`src/rtl/async_local_rx.sv`:
```
// Local-port sink of the switch's 4-phase bundled-data link: synchronises req,
// buffers flits in a small FIFO, checks framing/destination and streams flits out.
module async_local_rx #(
    parameter int WIDTH     = 64,
    parameter int LocationX = 2,
    parameter int LocationY = 2,
    parameter int COORD_W   = 4,
    parameter int DEPTH     = 4
) (
    input  logic             clk,
    input  logic             reset,
    input  logic             gen_enable,
    input  logic             req_i,
    input  logic [WIDTH-1:0] data_i,
    output logic             ack_o,
    output logic             out_valid_o,
    input  logic             out_ready_i,
    output logic [WIDTH-1:0] out_data_o,
    output logic             out_sop_o,
    output logic             out_eop_o,
    output logic [15:0]      pkt_count_o,
    output logic             err_frame_o,
    output logic             err_dest_o
);
    localparam int PW = (DEPTH > 1) ? $clog2(DEPTH) : 1;
    localparam int CW = PW + 1;

    typedef enum logic {IDLE, IN_PKT} state_t;

    state_t             state_q, state_d;
    logic               req_s1_q, req_s1_d, req_s2_q, req_s2_d;
    logic               ack_q, ack_d;
    logic [WIDTH+1:0]   mem_q [DEPTH];
    logic [WIDTH+1:0]   mem_d [DEPTH];
    logic [PW-1:0]      wr_ptr_q, wr_ptr_d, rd_ptr_q, rd_ptr_d;
    logic [CW-1:0]      count_q, count_d;
    logic               out_valid_q, out_valid_d;
    logic [WIDTH-1:0]   out_data_q, out_data_d;
    logic               out_sop_q, out_sop_d, out_eop_q, out_eop_d;
    logic [15:0]        pkt_count_q, pkt_count_d;
    logic               err_frame_q, err_frame_d, err_dest_q, err_dest_d;

    logic               is_head, is_tail, full, push, pop, avail, dest_bad;
    logic [COORD_W-1:0] dst_x, dst_y;
    logic [WIDTH+1:0]   head_entry;

    // Type bit 0 marks a packet start, bit 1 a packet end (single = both).
    assign is_head  = data_i[WIDTH-2];
    assign is_tail  = data_i[WIDTH-1];
    assign dst_x    = data_i[WIDTH-3 -: COORD_W];
    assign dst_y    = data_i[WIDTH-3-COORD_W -: COORD_W];
    assign dest_bad = (dst_x != COORD_W'(LocationX)) || (dst_y != COORD_W'(LocationY));

    assign full = (count_q == CW'(DEPTH));
    assign push = req_s2_q & ~ack_q & ~full & gen_enable;
    assign pop  = out_valid_q & out_ready_i;

    // The output register only shows entries already in memory before this
    // edge, so a freshly written flit appears one cycle after its write.
    assign avail      = pop ? (count_q > CW'(1)) : (count_q != '0);
    assign head_entry = mem_q[rd_ptr_d];

    always_comb begin
        state_d     = state_q;
        req_s1_d    = req_i;
        req_s2_d    = req_s1_q;
        ack_d       = ack_q;
        mem_d       = mem_q;
        wr_ptr_d    = wr_ptr_q + PW'(push);
        rd_ptr_d    = rd_ptr_q + PW'(pop);
        count_d     = count_q + CW'(push) - CW'(pop);
        pkt_count_d = pkt_count_q;
        err_frame_d = err_frame_q;
        err_dest_d  = err_dest_q;

        if (push)
            ack_d = 1'b1;
        else if (!req_s2_q && ack_q)
            ack_d = 1'b0;

        if (push) begin
            mem_d[wr_ptr_q] = {is_tail, is_head, data_i};
            if (is_tail)
                pkt_count_d = pkt_count_q + 16'd1;
            if (is_head && dest_bad)
                err_dest_d = 1'b1;
            case (state_q)
                IDLE: begin
                    if (is_head)
                        state_d = is_tail ? IDLE : IN_PKT;
                    else
                        err_frame_d = 1'b1;
                end
                IN_PKT: begin
                    if (is_head) begin
                        err_frame_d = 1'b1;
                        state_d     = is_tail ? IDLE : IN_PKT;
                    end else if (is_tail) begin
                        state_d = IDLE;
                    end
                end
                default: state_d = IDLE;
            endcase
        end

        out_valid_d = avail;
        out_data_d  = avail ? head_entry[WIDTH-1:0] : '0;
        out_sop_d   = avail & head_entry[WIDTH];
        out_eop_d   = avail & head_entry[WIDTH+1];
    end

    always_ff @(posedge clk) begin
        if (reset) begin
            state_q     <= IDLE;
            req_s1_q    <= 1'b0;
            req_s2_q    <= 1'b0;
            ack_q       <= 1'b0;
            mem_q       <= '{default: '0};
            wr_ptr_q    <= '0;
            rd_ptr_q    <= '0;
            count_q     <= '0;
            out_valid_q <= 1'b0;
            out_data_q  <= '0;
            out_sop_q   <= 1'b0;
            out_eop_q   <= 1'b0;
            pkt_count_q <= '0;
            err_frame_q <= 1'b0;
            err_dest_q  <= 1'b0;
        end else begin
            state_q     <= state_d;
            req_s1_q    <= req_s1_d;
            req_s2_q    <= req_s2_d;
            ack_q       <= ack_d;
            mem_q       <= mem_d;
            wr_ptr_q    <= wr_ptr_d;
            rd_ptr_q    <= rd_ptr_d;
            count_q     <= count_d;
            out_valid_q <= out_valid_d;
            out_data_q  <= out_data_d;
            out_sop_q   <= out_sop_d;
            out_eop_q   <= out_eop_d;
            pkt_count_q <= pkt_count_d;
            err_frame_q <= err_frame_d;
            err_dest_q  <= err_dest_d;
        end
    end

    assign ack_o       = ack_q;
    assign out_valid_o = out_valid_q;
    assign out_data_o  = out_data_q;
    assign out_sop_o   = out_sop_q;
    assign out_eop_o   = out_eop_q;
    assign pkt_count_o = pkt_count_q;
    assign err_frame_o = err_frame_q;
    assign err_dest_o  = err_dest_q;
endmodule
```
`config.mk`:
```
export PLATFORM = ihp-sg13g2
export DESIGN_NAME = async_local_rx
export DESIGN_NICKNAME = d
export VERILOG_FILES = /design/src/rtl/async_local_rx.sv
export SDC_FILE = /design/constraint.sdc
export NUM_CORES = 1
export LEC_CHECK = 0
export ABC_AREA = 1
export BUFFER_PORTS_ARGS = -buffer_cell sg13g2_buf_2
export CORE_MARGIN = 20
export CORE_UTILIZATION = 55
export DETAILED_ROUTE_END_ITERATION = 8
export GPL_TIMING_DRIVEN = 0
export PLACE_DENSITY = 0.84
export SLEW_MARGIN = 20
export SYNTH_ARGS = -nofsm -noshare
export SYNTH_HDL_FRONTEND = slang
export SYNTH_SLANG_ARGS = --single-unit
export TNS_END_PERCENT = 100
```
`constraint.sdc`:
```
create_clock -name clk -period 1.5 [get_ports clk]
set_input_delay 0.15 -clock clk [delete_from_list [all_inputs] [get_ports clk]]
set_output_delay 0.15 -clock clk [all_outputs]
set_load 0.01 [all_outputs]
```
Word-level counts from Yosys, hierarchy flattened
Cells that the tools add are included.
Widths: inputs -> output; s select.
{"block": "totals", "ff_bits": 360, "latch_bits": 0, "ram_bits": 0, "rom_bits": 0, "input_bits": 69, "output_inout_bits": 86, "wordCells": 70, "n_memories": 0}
{"block": "classes", "addsub": 5, "n_mul": 0, "n_div": 0, "order_cmp": 4, "eq_ne": 5, "shifts": 0, "n_mux": 15, "bitwise_logic": 12, "n_reduce_logical": 11}
{"op": "$bwmux 264", "n": 1}
{"op": "$mux 66", "n": 3}
{"op": "$bmux 66 s2", "n": 1}
{"op": "$demux 66 s2", "n": 1}
{"op": "$add 16x1->16 const B", "n": 1}
{"op": "$ne 4x2->1 const B", "n": 2}
{"op": "$mux 1", "n": 7}
{"op": "$and 1x1->1", "n": 6}
{"op": "$ge 3x3->1 const B", "n": 2}
{"op": "$not 2->3", "n": 2}
{"op": "$add 2x1->2", "n": 2}
{"op": "$ne 2x2->1 const B", "n": 2}
{"op": "$not 1->1", "n": 4}
{"op": "$pmux 1 s2", "n": 2}
{"op": "$reduce_and 2->1", "n": 2}
{"op": "$add 3x1->3", "n": 1}
{"op": "$eq 3x3->1 const B", "n": 1}
{"op": "$gt 3x1->1 const B", "n": 1}
{"op": "$logic_and 1x1->1", "n": 3}
{"op": "$lt 3x1->1 const B", "n": 1}
{"op": "$reduce_and 3->1", "n": 1}
{"op": "$reduce_bool 3->1", "n": 1}
{"op": "$sub 3x1->3", "n": 1}
{"op": "$reduce_bool 2->1", "n": 1}
{"op": "3 further kinds", "n": 3}

Depth between registers and ports, before layout
Gate-level depths: netlist of run 1.
{"block": "logic_depth", "word_depth": 7, "depth_mapped": 11, "depth_no_buf": 11}

Worst setup path before layout of run 1
Ideal clock, no wire load.
{"block": "synth_timing", "path_kind": "flip-flop to flip-flop", "from": "register pkt_count_q[0], in the netlist pkt_count_o[0]", "to": "register pkt_count_q[15], in the netlist pkt_count_o[15]", "setup_ns": 0.120, "t_arrival_ns": 1.197, "t_required_ns": 1.380, "path_slack_ns": 0.183, "stages_incl_launch_ff": 10, "synth_period_minus_slack_ns": 1.317, "path_cell_list": "dfrbpq_1 > nand2_1 > nor2_1 > nand3_1 > nor3_2 > nand4_1 > nor3_2 > nand3_1 > nand2b_1 > nor2b_2"}
{"block": "synth_between", "elab_chain_cells": 1}
{"item": "start: declaration", "line": "40", "rtl": "logic [15:0] pkt_count_q, pkt_count_d;"}
{"item": "start signal: assignment", "line": "142", "rtl": "pkt_count_q <= pkt_count_d;"}
{"item": "$add 16x1->16", "line": "84", "rtl": "pkt_count_d = pkt_count_q + 16'd1;"}
Every way passes these cells.
A chain may end at the register's enable or synchronous reset.

Worst setup path in the final report of run 1
{"block": "layout_timing", "from": "register count_q[2]", "to": "register mem_q[211] in the netlist's numbering"}
{"block": "layout_between", "elab_chain_cells": 4}
{"item": "start: declaration", "line": "36", "rtl": "logic [CW-1:0] count_q, count_d;"}
{"item": "start signal: assignment", "line": "137", "rtl": "count_q <= count_d;"}
{"item": "$eq 3x3->1", "line": "54", "rtl": "assign full = (count_q == CW'(DEPTH));"}
{"item": "$not 1->1", "line": "55", "rtl": "assign push = req_s2_q & ~ack_q & ~full & gen_enable;"}
{"item": "$and 1x1->1 (2 in series)", "line": "55"}
{"item": "end signal: assignment", "line": "134", "rtl": "mem_q <= mem_d;"}
{"item": "end: declaration", "line": "33", "rtl": "logic [WIDTH+1:0] mem_q [DEPTH];"}
Every way passes these cells.

==> results of run 1 <==
## cell usage in the layout (no fill, tap or decap), types with 27 or more instances in the layout
| cell | instances |
|---|---|
| o21ai_1 | 387 |
| dfrbpq_1 | 347 |
| buf_2 | 200 |
| buf_4 | 28 |
| buf_16 | 58 |
| tiehi | 352 |
| buf_8 | 51 |
| inv_1 | 273 |
| buf_1 | 182 |
| a21oi_1 | 440 |
| nor2_1 | 27 |
## cells in the mapped netlist
master | count | area share
xor2_1 | 2 | 0.0010
a21oi_1 | 453 | 0.15
xnor2_1 | 4 | 0.0021
buf_1 | 138 | 0.035
nor2_1 | 29 | 0.0074
dfrbpq_1 | 352 | 0.61
nor4_1 | 1 | 0.00038
inv_1 | 280 | 0.054
nor2b_2 | 2 | 0.00090
nand2b_1 | 2 | 0.00064
nor2_2 | 2 | 0.00077
nand2_1 | 17 | 0.0044
nor3_2 | 2 | 0.0012
nand3_1 | 8 | 0.0026
nand2_2 | 1 | 0.00038
nor2b_1 | 8 | 0.0026
nand4_1 | 3 | 0.0012
nor3_1 | 18 | 0.0058
buf_2 | 3 | 0.00096
a22oi_1 | 1 | 0.00038
o21ai_1 | 387 | 0.12
tiehi | 1 | 0.00026
## repair_timing
item	4_1_cts	5_1_grt
pin swaps	10	24
hold endpoints to repair	3	0
endpoints found under the setup margin	324	295
hold buffers	2	0
resized for setup	129	159
setup buffers	19	19
## path summary, 6_finish.rpt
kind	startpoint	endpoint	slack (ns)
setup / recovery	count_q[2]	mem_q[211]	-0.008
hold / removal	data_i[50]	mem_q[182]	0.07
setup reg to reg	count_q[2]	mem_q[211]	-0.008
hold reg to reg	req_s1_q	req_s2_q	0.27
## metal layers
metal   routed length, um  part of all wire  track usage
Metal2              35100              0.50        0.312
Metal3              28400              0.41        0.177
Metal4               6360             0.091      0.00650
Metal5                146            0.0021            0
## registers in the layout, indices dropped and copies added, names as in the netlist, 2 cells and up
signal,count
mem_q,256
pkt_count_o,16
count_q,3
wr_ptr_q,2
out_data_o,64
rd_ptr_q,2
## critical path: stages, from the launching register on
cell and delay, ns:
dfrbpq_2 0.19, inv_2 0.04, nor3_2 0.10, nor2_2 0.06
buf_2 0.08, buf_8 0.08, nand3_1 0.04, buf_1 0.09
buf_4 0.12, buf_1 0.12, buf_1 0.21, o21ai_1 0.13
a21oi_1 0.10
## cell families (layout without fill, tap and decap cells)
group / count (synthesis) / count (layout) / synth area share
compound gates: 841 / 841 / 0.269
simple gates: 93 / 93 / 0.0281
flops: 352 / 352 / 0.609
other cells: 1 / 352 / 0.000256
buf+inv: 421 / 801 / 0.0902
xor+xnor: 6 / 6 / 0.00308
## power by group
part | switching [W] | total (W) | internal, W
clock network | 0.00277 | 0.00783 | 0.00506
registers | 0.0000707 | 0.0132 | 0.0132
logic | 0.00187 | 0.00276 | 0.000889
total | 0.00471 | 0.0238 | 0.0191
## metrics by stage
| step | util | power, W | std cells |
|---|---|---|---|
| 2_1_floorplan | - | 0.0146 | 2065 |
| 3_3_place_gp | 0.638 | 0.0154 | 2216 |
| 3_5_place_dp | 0.658 | 0.0157 | 2353 |
| 4_1_cts | 0.718 | 0.0236 | 2430 |
| 5_1_grt | 0.740 | 0.0244 | 2445 |
| 6_report | 0.740 | 0.0238 | 2445 |
## layout make-up
type	count	area, sq um
inverters	280	1550
multi-input cells	940	8620
repair buffers	326	3640
plain buffers	138	1380
tie cells	352	2550
fillers	2028	13100
flip-flops and latches	352	17300
clock buffers	57	2390
==> results.toml, run 1 <==
[clock_network]
htreeDepth = 3
cts_tree = "done"
root_buffer = "buf_8"
cts_buffers = 53
clockBufferDepth = 3
cts.clk_slew.worst_paths_ns = 0.03
clock_latency_ns = 0.32
cts_sinks = 352

[pwr]
p_leak_nw = 1110
vdd_drop_max_uv = 19500
pwr_density_cell_mw_per_mm2 = 637

[grt]
grt_pass1_wl_mm = 101
grtUsageTotal = 0.120
grt_max_degree = 9
grt_overflow = 0
grt_pass1_vias = 14101
antenna_found_initial = 0

[placement]
placed_area_sq_mm = 0.0332
gp_congestion = 0.538
dp_hpwl_mm = 50.6
place_ws_ns = -0.767
port_buffers = 151

[die]
num_rows = 59
die_w_um = 267
coreArea_sq_mm = 0.0505
die_y_um = 267
start_util = 0.560
die-area_sq_mm = 0.0712
n_tap_cell = 0
ios = 155

[drt]
drt-initial-drc-count = 1239
drc = 0
num_vias = 14880
detail_route.wl_per_cell_um = 28.7
vias_per_cell = 6.09
first_pass_iters = 5
finalWirelength_mm = 70.1
postRouteAntennaNets = 0

[timing]
max_freq_mhz = 663
finalClockSkew_ns = 0.0102
tightestPinTransition_ns = 0.261
finalSetupTns_ns = -0.00787
maxSlewHeadroom = 0.896
hold_ws_ns = 0.0667
setup_viol = 1
rsz0062_at_grt = "yes"
layout_min_cycle_time_ns = 1.51
worst_slack_ns = -0.00787
slew_viol_final = 0
period_share = 1.01
hold_violations = 0
drv_fanout = 0

[synth]
synth.avg_cell_area_sq_um = 16.5
synth.distinct_cells = 22
yosys_warnings = 1
syn-cell-area_sq_mm = 0.0283
synthCells = 1714
yosysSeqAreaShare = 0.609
ys_ff_latch = 352

[setup_path]
cp-start-kind = "register"
reg2reg_depth = 12
required_ns = 1.68
critPathKind = "reg -> reg"
critical_path_arrival_ns = 1.69
end_kind = "register"
crit_path_max_fanout = 8

[finish]
drive_gt1_frac = 0.154
final_area_sq_mm = 0.0374
area_growth_pct = 32.0
antennaDiodeCount = 0
final_net_count = 2512

[run_status]
status = "finished, violations left"
violations = "negative setup slack"

[flow_run]
drv_cap = 0

[worst_hold_path]
holdPathStages = 3
min_path_type = "in -> reg"
(Power assumes the default switching activity.)
==> run 2, diff against run 1 <==
--- a/config.mk
+++ b/config.mk
@@ -8,10 +8,12 @@
 export ABC_AREA = 1
 export BUFFER_PORTS_ARGS = -buffer_cell sg13g2_buf_2
 export CORE_MARGIN = 20
-export CORE_UTILIZATION = 55
+export CORE_UTILIZATION = 58
+export CTS_CLUSTER_SIZE = 7
 export DETAILED_ROUTE_END_ITERATION = 8
 export GPL_TIMING_DRIVEN = 0
-export PLACE_DENSITY = 0.84
+export MAX_ROUTING_LAYER = Metal4
+export PLACE_DENSITY = 0.87
 export SLEW_MARGIN = 20
 export SYNTH_ARGS = -nofsm -noshare
 export SYNTH_HDL_FRONTEND = slang
==> run 2 against run 1 <==
  * The flow still finishes with violations (negative setup slack)
  * Core utilization grew 7.4 points
  * Cell area grew 3.5%
  * Highest routed layer is now Metal4
  * Non-clock buffer count grew 4
  * Clock skew grew 0.0014 ns
  * Maximum frequency shrank 2.3%
  * Via count grew 6.0%
  * Sequential cell count is the same
  * Critical path depth shrank 2
  * Largest power group unchanged
  * Sequential share of layout area shrank 1.6 points
  * Global-route usage grew 6.1 points
==> results.toml, run 2 (synthesis results as in run 1) <==
[timing]
rsz0062_at_grt = "yes"
slew_viol_final = 0
layout_min_cycle_time_ns = 1.54
finalClockSkew_ns = 0.0115
maxSlewHeadroom = 0.895
period_share = 1.03
max_freq_mhz = 648
setup_viol = 26
drv_fanout = 0
worst_slack_ns = -0.0433
finalSetupTns_ns = -0.373
hold_ws_ns = 0.0490
tightestPinTransition_ns = 0.264
hold_violations = 0

[clock_network]
clock_latency_ns = 0.34
cts_tree = "done"
cts_buffers = 60
htreeDepth = 3
cts_sinks = 352
cts.clk_slew.worst_paths_ns = 0.03
clockBufferDepth = 3
root_buffer = "buf_8"

[finish]
area_growth_pct = 36.7
finalNonFillerCells = 2458
mostFrequentLayoutCell = "a21oi_1"
final_net_count = 2523
final_cell_mix = "423 x a21oi_1, 387 x o21ai_1, 352 x tiehi"
regMostFlops = "mem_q"
largest_register_ff_count = 256
antennaDiodeCount = 0
final_area_sq_mm = 0.0387
drive_gt1_frac = 0.175
post-route-util = 0.814
fill_cells = 1564

[drt]
detail_route.wl_per_cell_um = 31.7
vias_per_cell = 6.42
drt-initial-drc-count = 1444
postRouteAntennaNets = 0
first_pass_iters = 5
finalWirelength_mm = 78.0
drc = 0
num_vias = 15777

[die]
ios = 155
coreArea_sq_mm = 0.0476
die_y_um = 261
n_tap_cell = 0
start_util = 0.595
die_w_um = 261
num_rows = 57
die-area_sq_mm = 0.0681

[placement]
dp_hpwl_mm = 50.8
gp_congestion = 0.644
placed_area_sq_mm = 0.0332
port_buffers = 151
dp_cells = 2352

[setup_path]
critPathKind = "reg -> reg"
r2r_setup_slack_ns = -0.04
crit_path_max_fanout = 8
end_kind = "register"
cp-start-kind = "register"
required_ns = 1.71
critical_path_arrival_ns = 1.75

[grt]
antenna_found_initial = 0
grtUsageTotal = 0.182
grt_max_degree = 11
grt_overflow = 0
grt_pass1_vias = 14464
grt_pass1_wl_mm = 105

[run_status]
violations = "negative setup slack"
status = "finished, violations left"

[pwr]
pwr_density_cell_mw_per_mm2 = 647
p_leak_nw = 908
vdd_drop_max_uv = 17700

[worst_hold_path]
min_path_type = "in -> reg"

[flow_run]
drv_cap = 0
-- run 2: layout make-up --
type | instances | area (sq um) | area share
Tie cell | 352 | 2550 | 0.0660
Inverter | 280 | 1550 | 0.0399
Sequential cell | 352 | 17200 | 0.446
Clock buffer | 66 | 2800 | 0.0723
Buffer | 138 | 1700 | 0.0438
Multi-Input combinational cell | 940 | 8720 | 0.225
Timing Repair Buffer | 330 | 4150 | 0.107
-- run 2: what timing repair did --
item                       4_1_cts  5_1_grt
resized for setup              165      216
pin swaps                       11       42
setup buffers                   18       25
hold buffers                     2        0
hold endpoints to repair         3        0
setup endpoints to repair      325      301
-- run 2: critical path: stages, from the launching register on --
cell      delay [ns]
dfrbpq_2        0.20
nand3_1         0.10
buf_1           0.10
xnor2_1         0.18
inv_2           0.11
buf_4           0.14
buf_1           0.14
buf_2           0.16
a21oi_1         0.12
o21ai_1         0.07
a21oi_1         0.09
-- run 2: worst paths after layout --
path	start	to	cells after the start
min reg2reg	req_s1_q	req_s2_q	1
min	data_i[50]	mem_q[182]	3
max reg2reg	out_valid_o	out_data_o[46]	10
max	out_valid_o	out_data_o[46]	10
-- run 2: per-layer routing --
layer | track usage | up-vias | wire length [um]
Metal1 | - | 7152 | -
Metal4 | 0.0156 | 0 | 9530
Metal2 | 0.335 | 7335 | 37600
Metal5 | - | - | 0
Metal3 | 0.192 | 1290 | 30900
-- run 2: where the power goes --
| part | switching, W | internal (W) | total [W] |
|---|---|---|---|
| Sequential | 0.0000726 | 0.0132 | 0.0132 |
| Combinational | 0.00199 | 0.000939 | 0.00293 |
| Clock | 0.00296 | 0.00591 | 0.00887 |
-- run 2: per-stage QoR --
step,power (W),worst slack [ns]
after floorplan,0.0146,0.183
after global placement,0.0154,-0.277
after detailed placement,0.0157,-0.816
after CTS,0.0246,0.0000506
after global routing,0.0255,-0.116
final,0.0250,-0.0433
==> run 3, diff against run 2 <==
--- a/config.mk
+++ b/config.mk
@@ -14,6 +14,7 @@
 export GPL_TIMING_DRIVEN = 0
 export MAX_ROUTING_LAYER = Metal4
 export PLACE_DENSITY = 0.87
+export RECOVER_POWER = 25
 export SLEW_MARGIN = 20
 export SYNTH_ARGS = -nofsm -noshare
 export SYNTH_HDL_FRONTEND = slang
==> run 3 against run 2 <==
  * The flow still finishes with violations (negative setup slack)
  * Non-clock buffer count unchanged
  * Maximum frequency decreased by 0.36%
  * Sequential power about the same
  * Global-route usage did not move
  * Die area unchanged
  * Cell area shrank 0.39%
  * Routed wire length shrank 0.18%
  * Largest cell class unchanged
==> results.toml, run 3 (synthesis results as in run 1) <==
[run_status]
status = "finished, violations left"
violations = "negative setup slack"

[die]
ios = 155
num_rows = 57
n_tap_cell = 0
coreArea_sq_mm = 0.0476
die_w_um = 261
die-area_sq_mm = 0.0681
die_y_um = 261
start_util = 0.595

[clock_network]
cts_sinks = 352
cts.clk_slew.worst_paths_ns = 0.03
cts_tree = "done"
clock_latency_ns = 0.34
root_buffer = "buf_8"
cts_buffers = 60
htreeDepth = 3
clockBufferDepth = 3

[timing]
hold_violations = 0
worst_slack_ns = -0.0488
layout_min_cycle_time_ns = 1.55
setup_viol = 29
maxSlewHeadroom = 0.895
slew_viol_final = 0
finalSetupTns_ns = -0.470
period_share = 1.03
rsz0062_at_grt = "yes"
finalClockSkew_ns = 0.0139
tightestPinTransition_ns = 0.263
max_freq_mhz = 646
drv_fanout = 0

[pwr]
sequentialPowerShare = 0.530
comb_power_share = 0.116
p_switching_w = 0.00500
vdd_drop_max_uv = 17700
pwr-share-clk = 0.355
pwr_density_cell_mw_per_mm2 = 648
p_int_w = 0.0200
swShare = 0.200
p_leak_nw = 907

[drt]
first_pass_iters = 5
drt-initial-drc-count = 1308
postRouteAntennaNets = 0
num_vias = 15775
finalWirelength_mm = 77.9
detail_route.wl_per_cell_um = 31.7
vias_per_cell = 6.42
drc = 0

[grt]
antenna_found_initial = 0
grt_pass1_vias = 14464
grt_pass1_wl_mm = 105
grt_overflow = 0
grt_max_degree = 11
grtUsageTotal = 0.182

[setup_path]
required_ns = 1.70
critical_path_arrival_ns = 1.75
cp-start-kind = "register"
end_kind = "register"
reg2reg_depth = 10
critPathKind = "reg -> reg"
crit_path_max_fanout = 8

[placement]
dp_hpwl_mm = 50.8
port_buffers = 151
gp_congestion = 0.644
place_ws_ns = -0.816

[finish]
mostFrequentLayoutCell = "a21oi_1"
final_cell_mix = "423 x a21oi_1, 387 x o21ai_1, 352 x tiehi"
drive_gt1_frac = 0.141
largest_register_ff_count = 256
area_growth_pct = 36.2
final_net_count = 2523
antennaDiodeCount = 0
regMostFlops = "mem_q"

[worst_hold_path]
min_path_type = "in -> reg"
holdPathStages = 3

[flow_run]
drv_cap = 0
==> run 3: changes by cell type in the layout (fill, tap and decap cells not counted) <==
cell and change:
buf_2 -83, buf_1 +83
==> run 3: critical path: stages, from the launching register on <==
cell and delay [ns]:
dfrbpq_2 0.20, nand3_1 0.10, buf_1 0.10, xnor2_1 0.19, buf_2 0.14, buf_4 0.13, buf_1 0.13, buf_4 0.13
a21oi_1 0.07, o21ai_1 0.11, a21oi_1 0.11
==> run 3: final cells by class <==
class                   count  area [sq um]
fillers                  1600          9020
multi-input cells         940          8720
repair buffers            330          4000
flip-flops and latches    352         17200
clock buffers              66          2800
tie cells                 352          2550
inverters                 280          1550
plain buffers             138          1700
==> run 3: power by group through the flow <==
stage	clock, W	sequential (W)	combinational [W]
6_report	0.00886	0.0132	0.00289
5_1_grt	0.00918	0.0132	0.00308
4_1_cts	0.00879	0.0132	0.00261
3_5_place_dp	0	0.0133	0.00241
3_3_place_gp	0	0.0133	0.00212
2_1_floorplan	0	0.0134	0.00128
==> run 3: per-layer routing <==
layer | wire length, um | track usage | up-vias
Metal1 | - | - | 7151
Metal2 | 37000 | 0.335 | 7294
Metal3 | 31000 | 0.192 | 1330
Metal4 | 9850 | 0.0156 | 0
Metal5 | 0 | - | -
==> run 3: what timing repair did <==
action | in CTS | in global routing
setup buffers | 18 | 25
hold endpoints to repair | 3 | 0
pin swaps | 11 | 42
cloned | 0 | 0
hold buffers | 2 | 0
setup endpoints to repair | 325 | 301
gates resized for setup | 165 | 216
==> run 3: worst paths after layout <==
check,slack (ns),start,endpoint
max,-0.05,out_valid_o,out_data_o[30]
min,0.05,data_i[50],mem_q[182]
max reg2reg,-0.05,out_valid_o,out_data_o[30]
min reg2reg,0.26,req_s1_q,req_s2_q
==> run 3: through the flow <==
step / total power (W) / utilization / instance area, sq um / std cells / hold slack (ns)
2_1_floorplan: 0.0146 / - / 30900 / 2065 / 0.240
3_3_place_gp: 0.0154 / 0.678 / 32200 / 2216 / 0.248
3_5_place_dp: 0.0157 / 0.698 / 33200 / 2352 / 0.258
4_1_cts: 0.0246 / 0.776 / 36900 / 2437 / 0.0195
5_1_grt: 0.0255 / 0.810 / 38600 / 2458 / 0.0246
6_report: 0.0250 / 0.810 / 38600 / 2458 / 0.0465
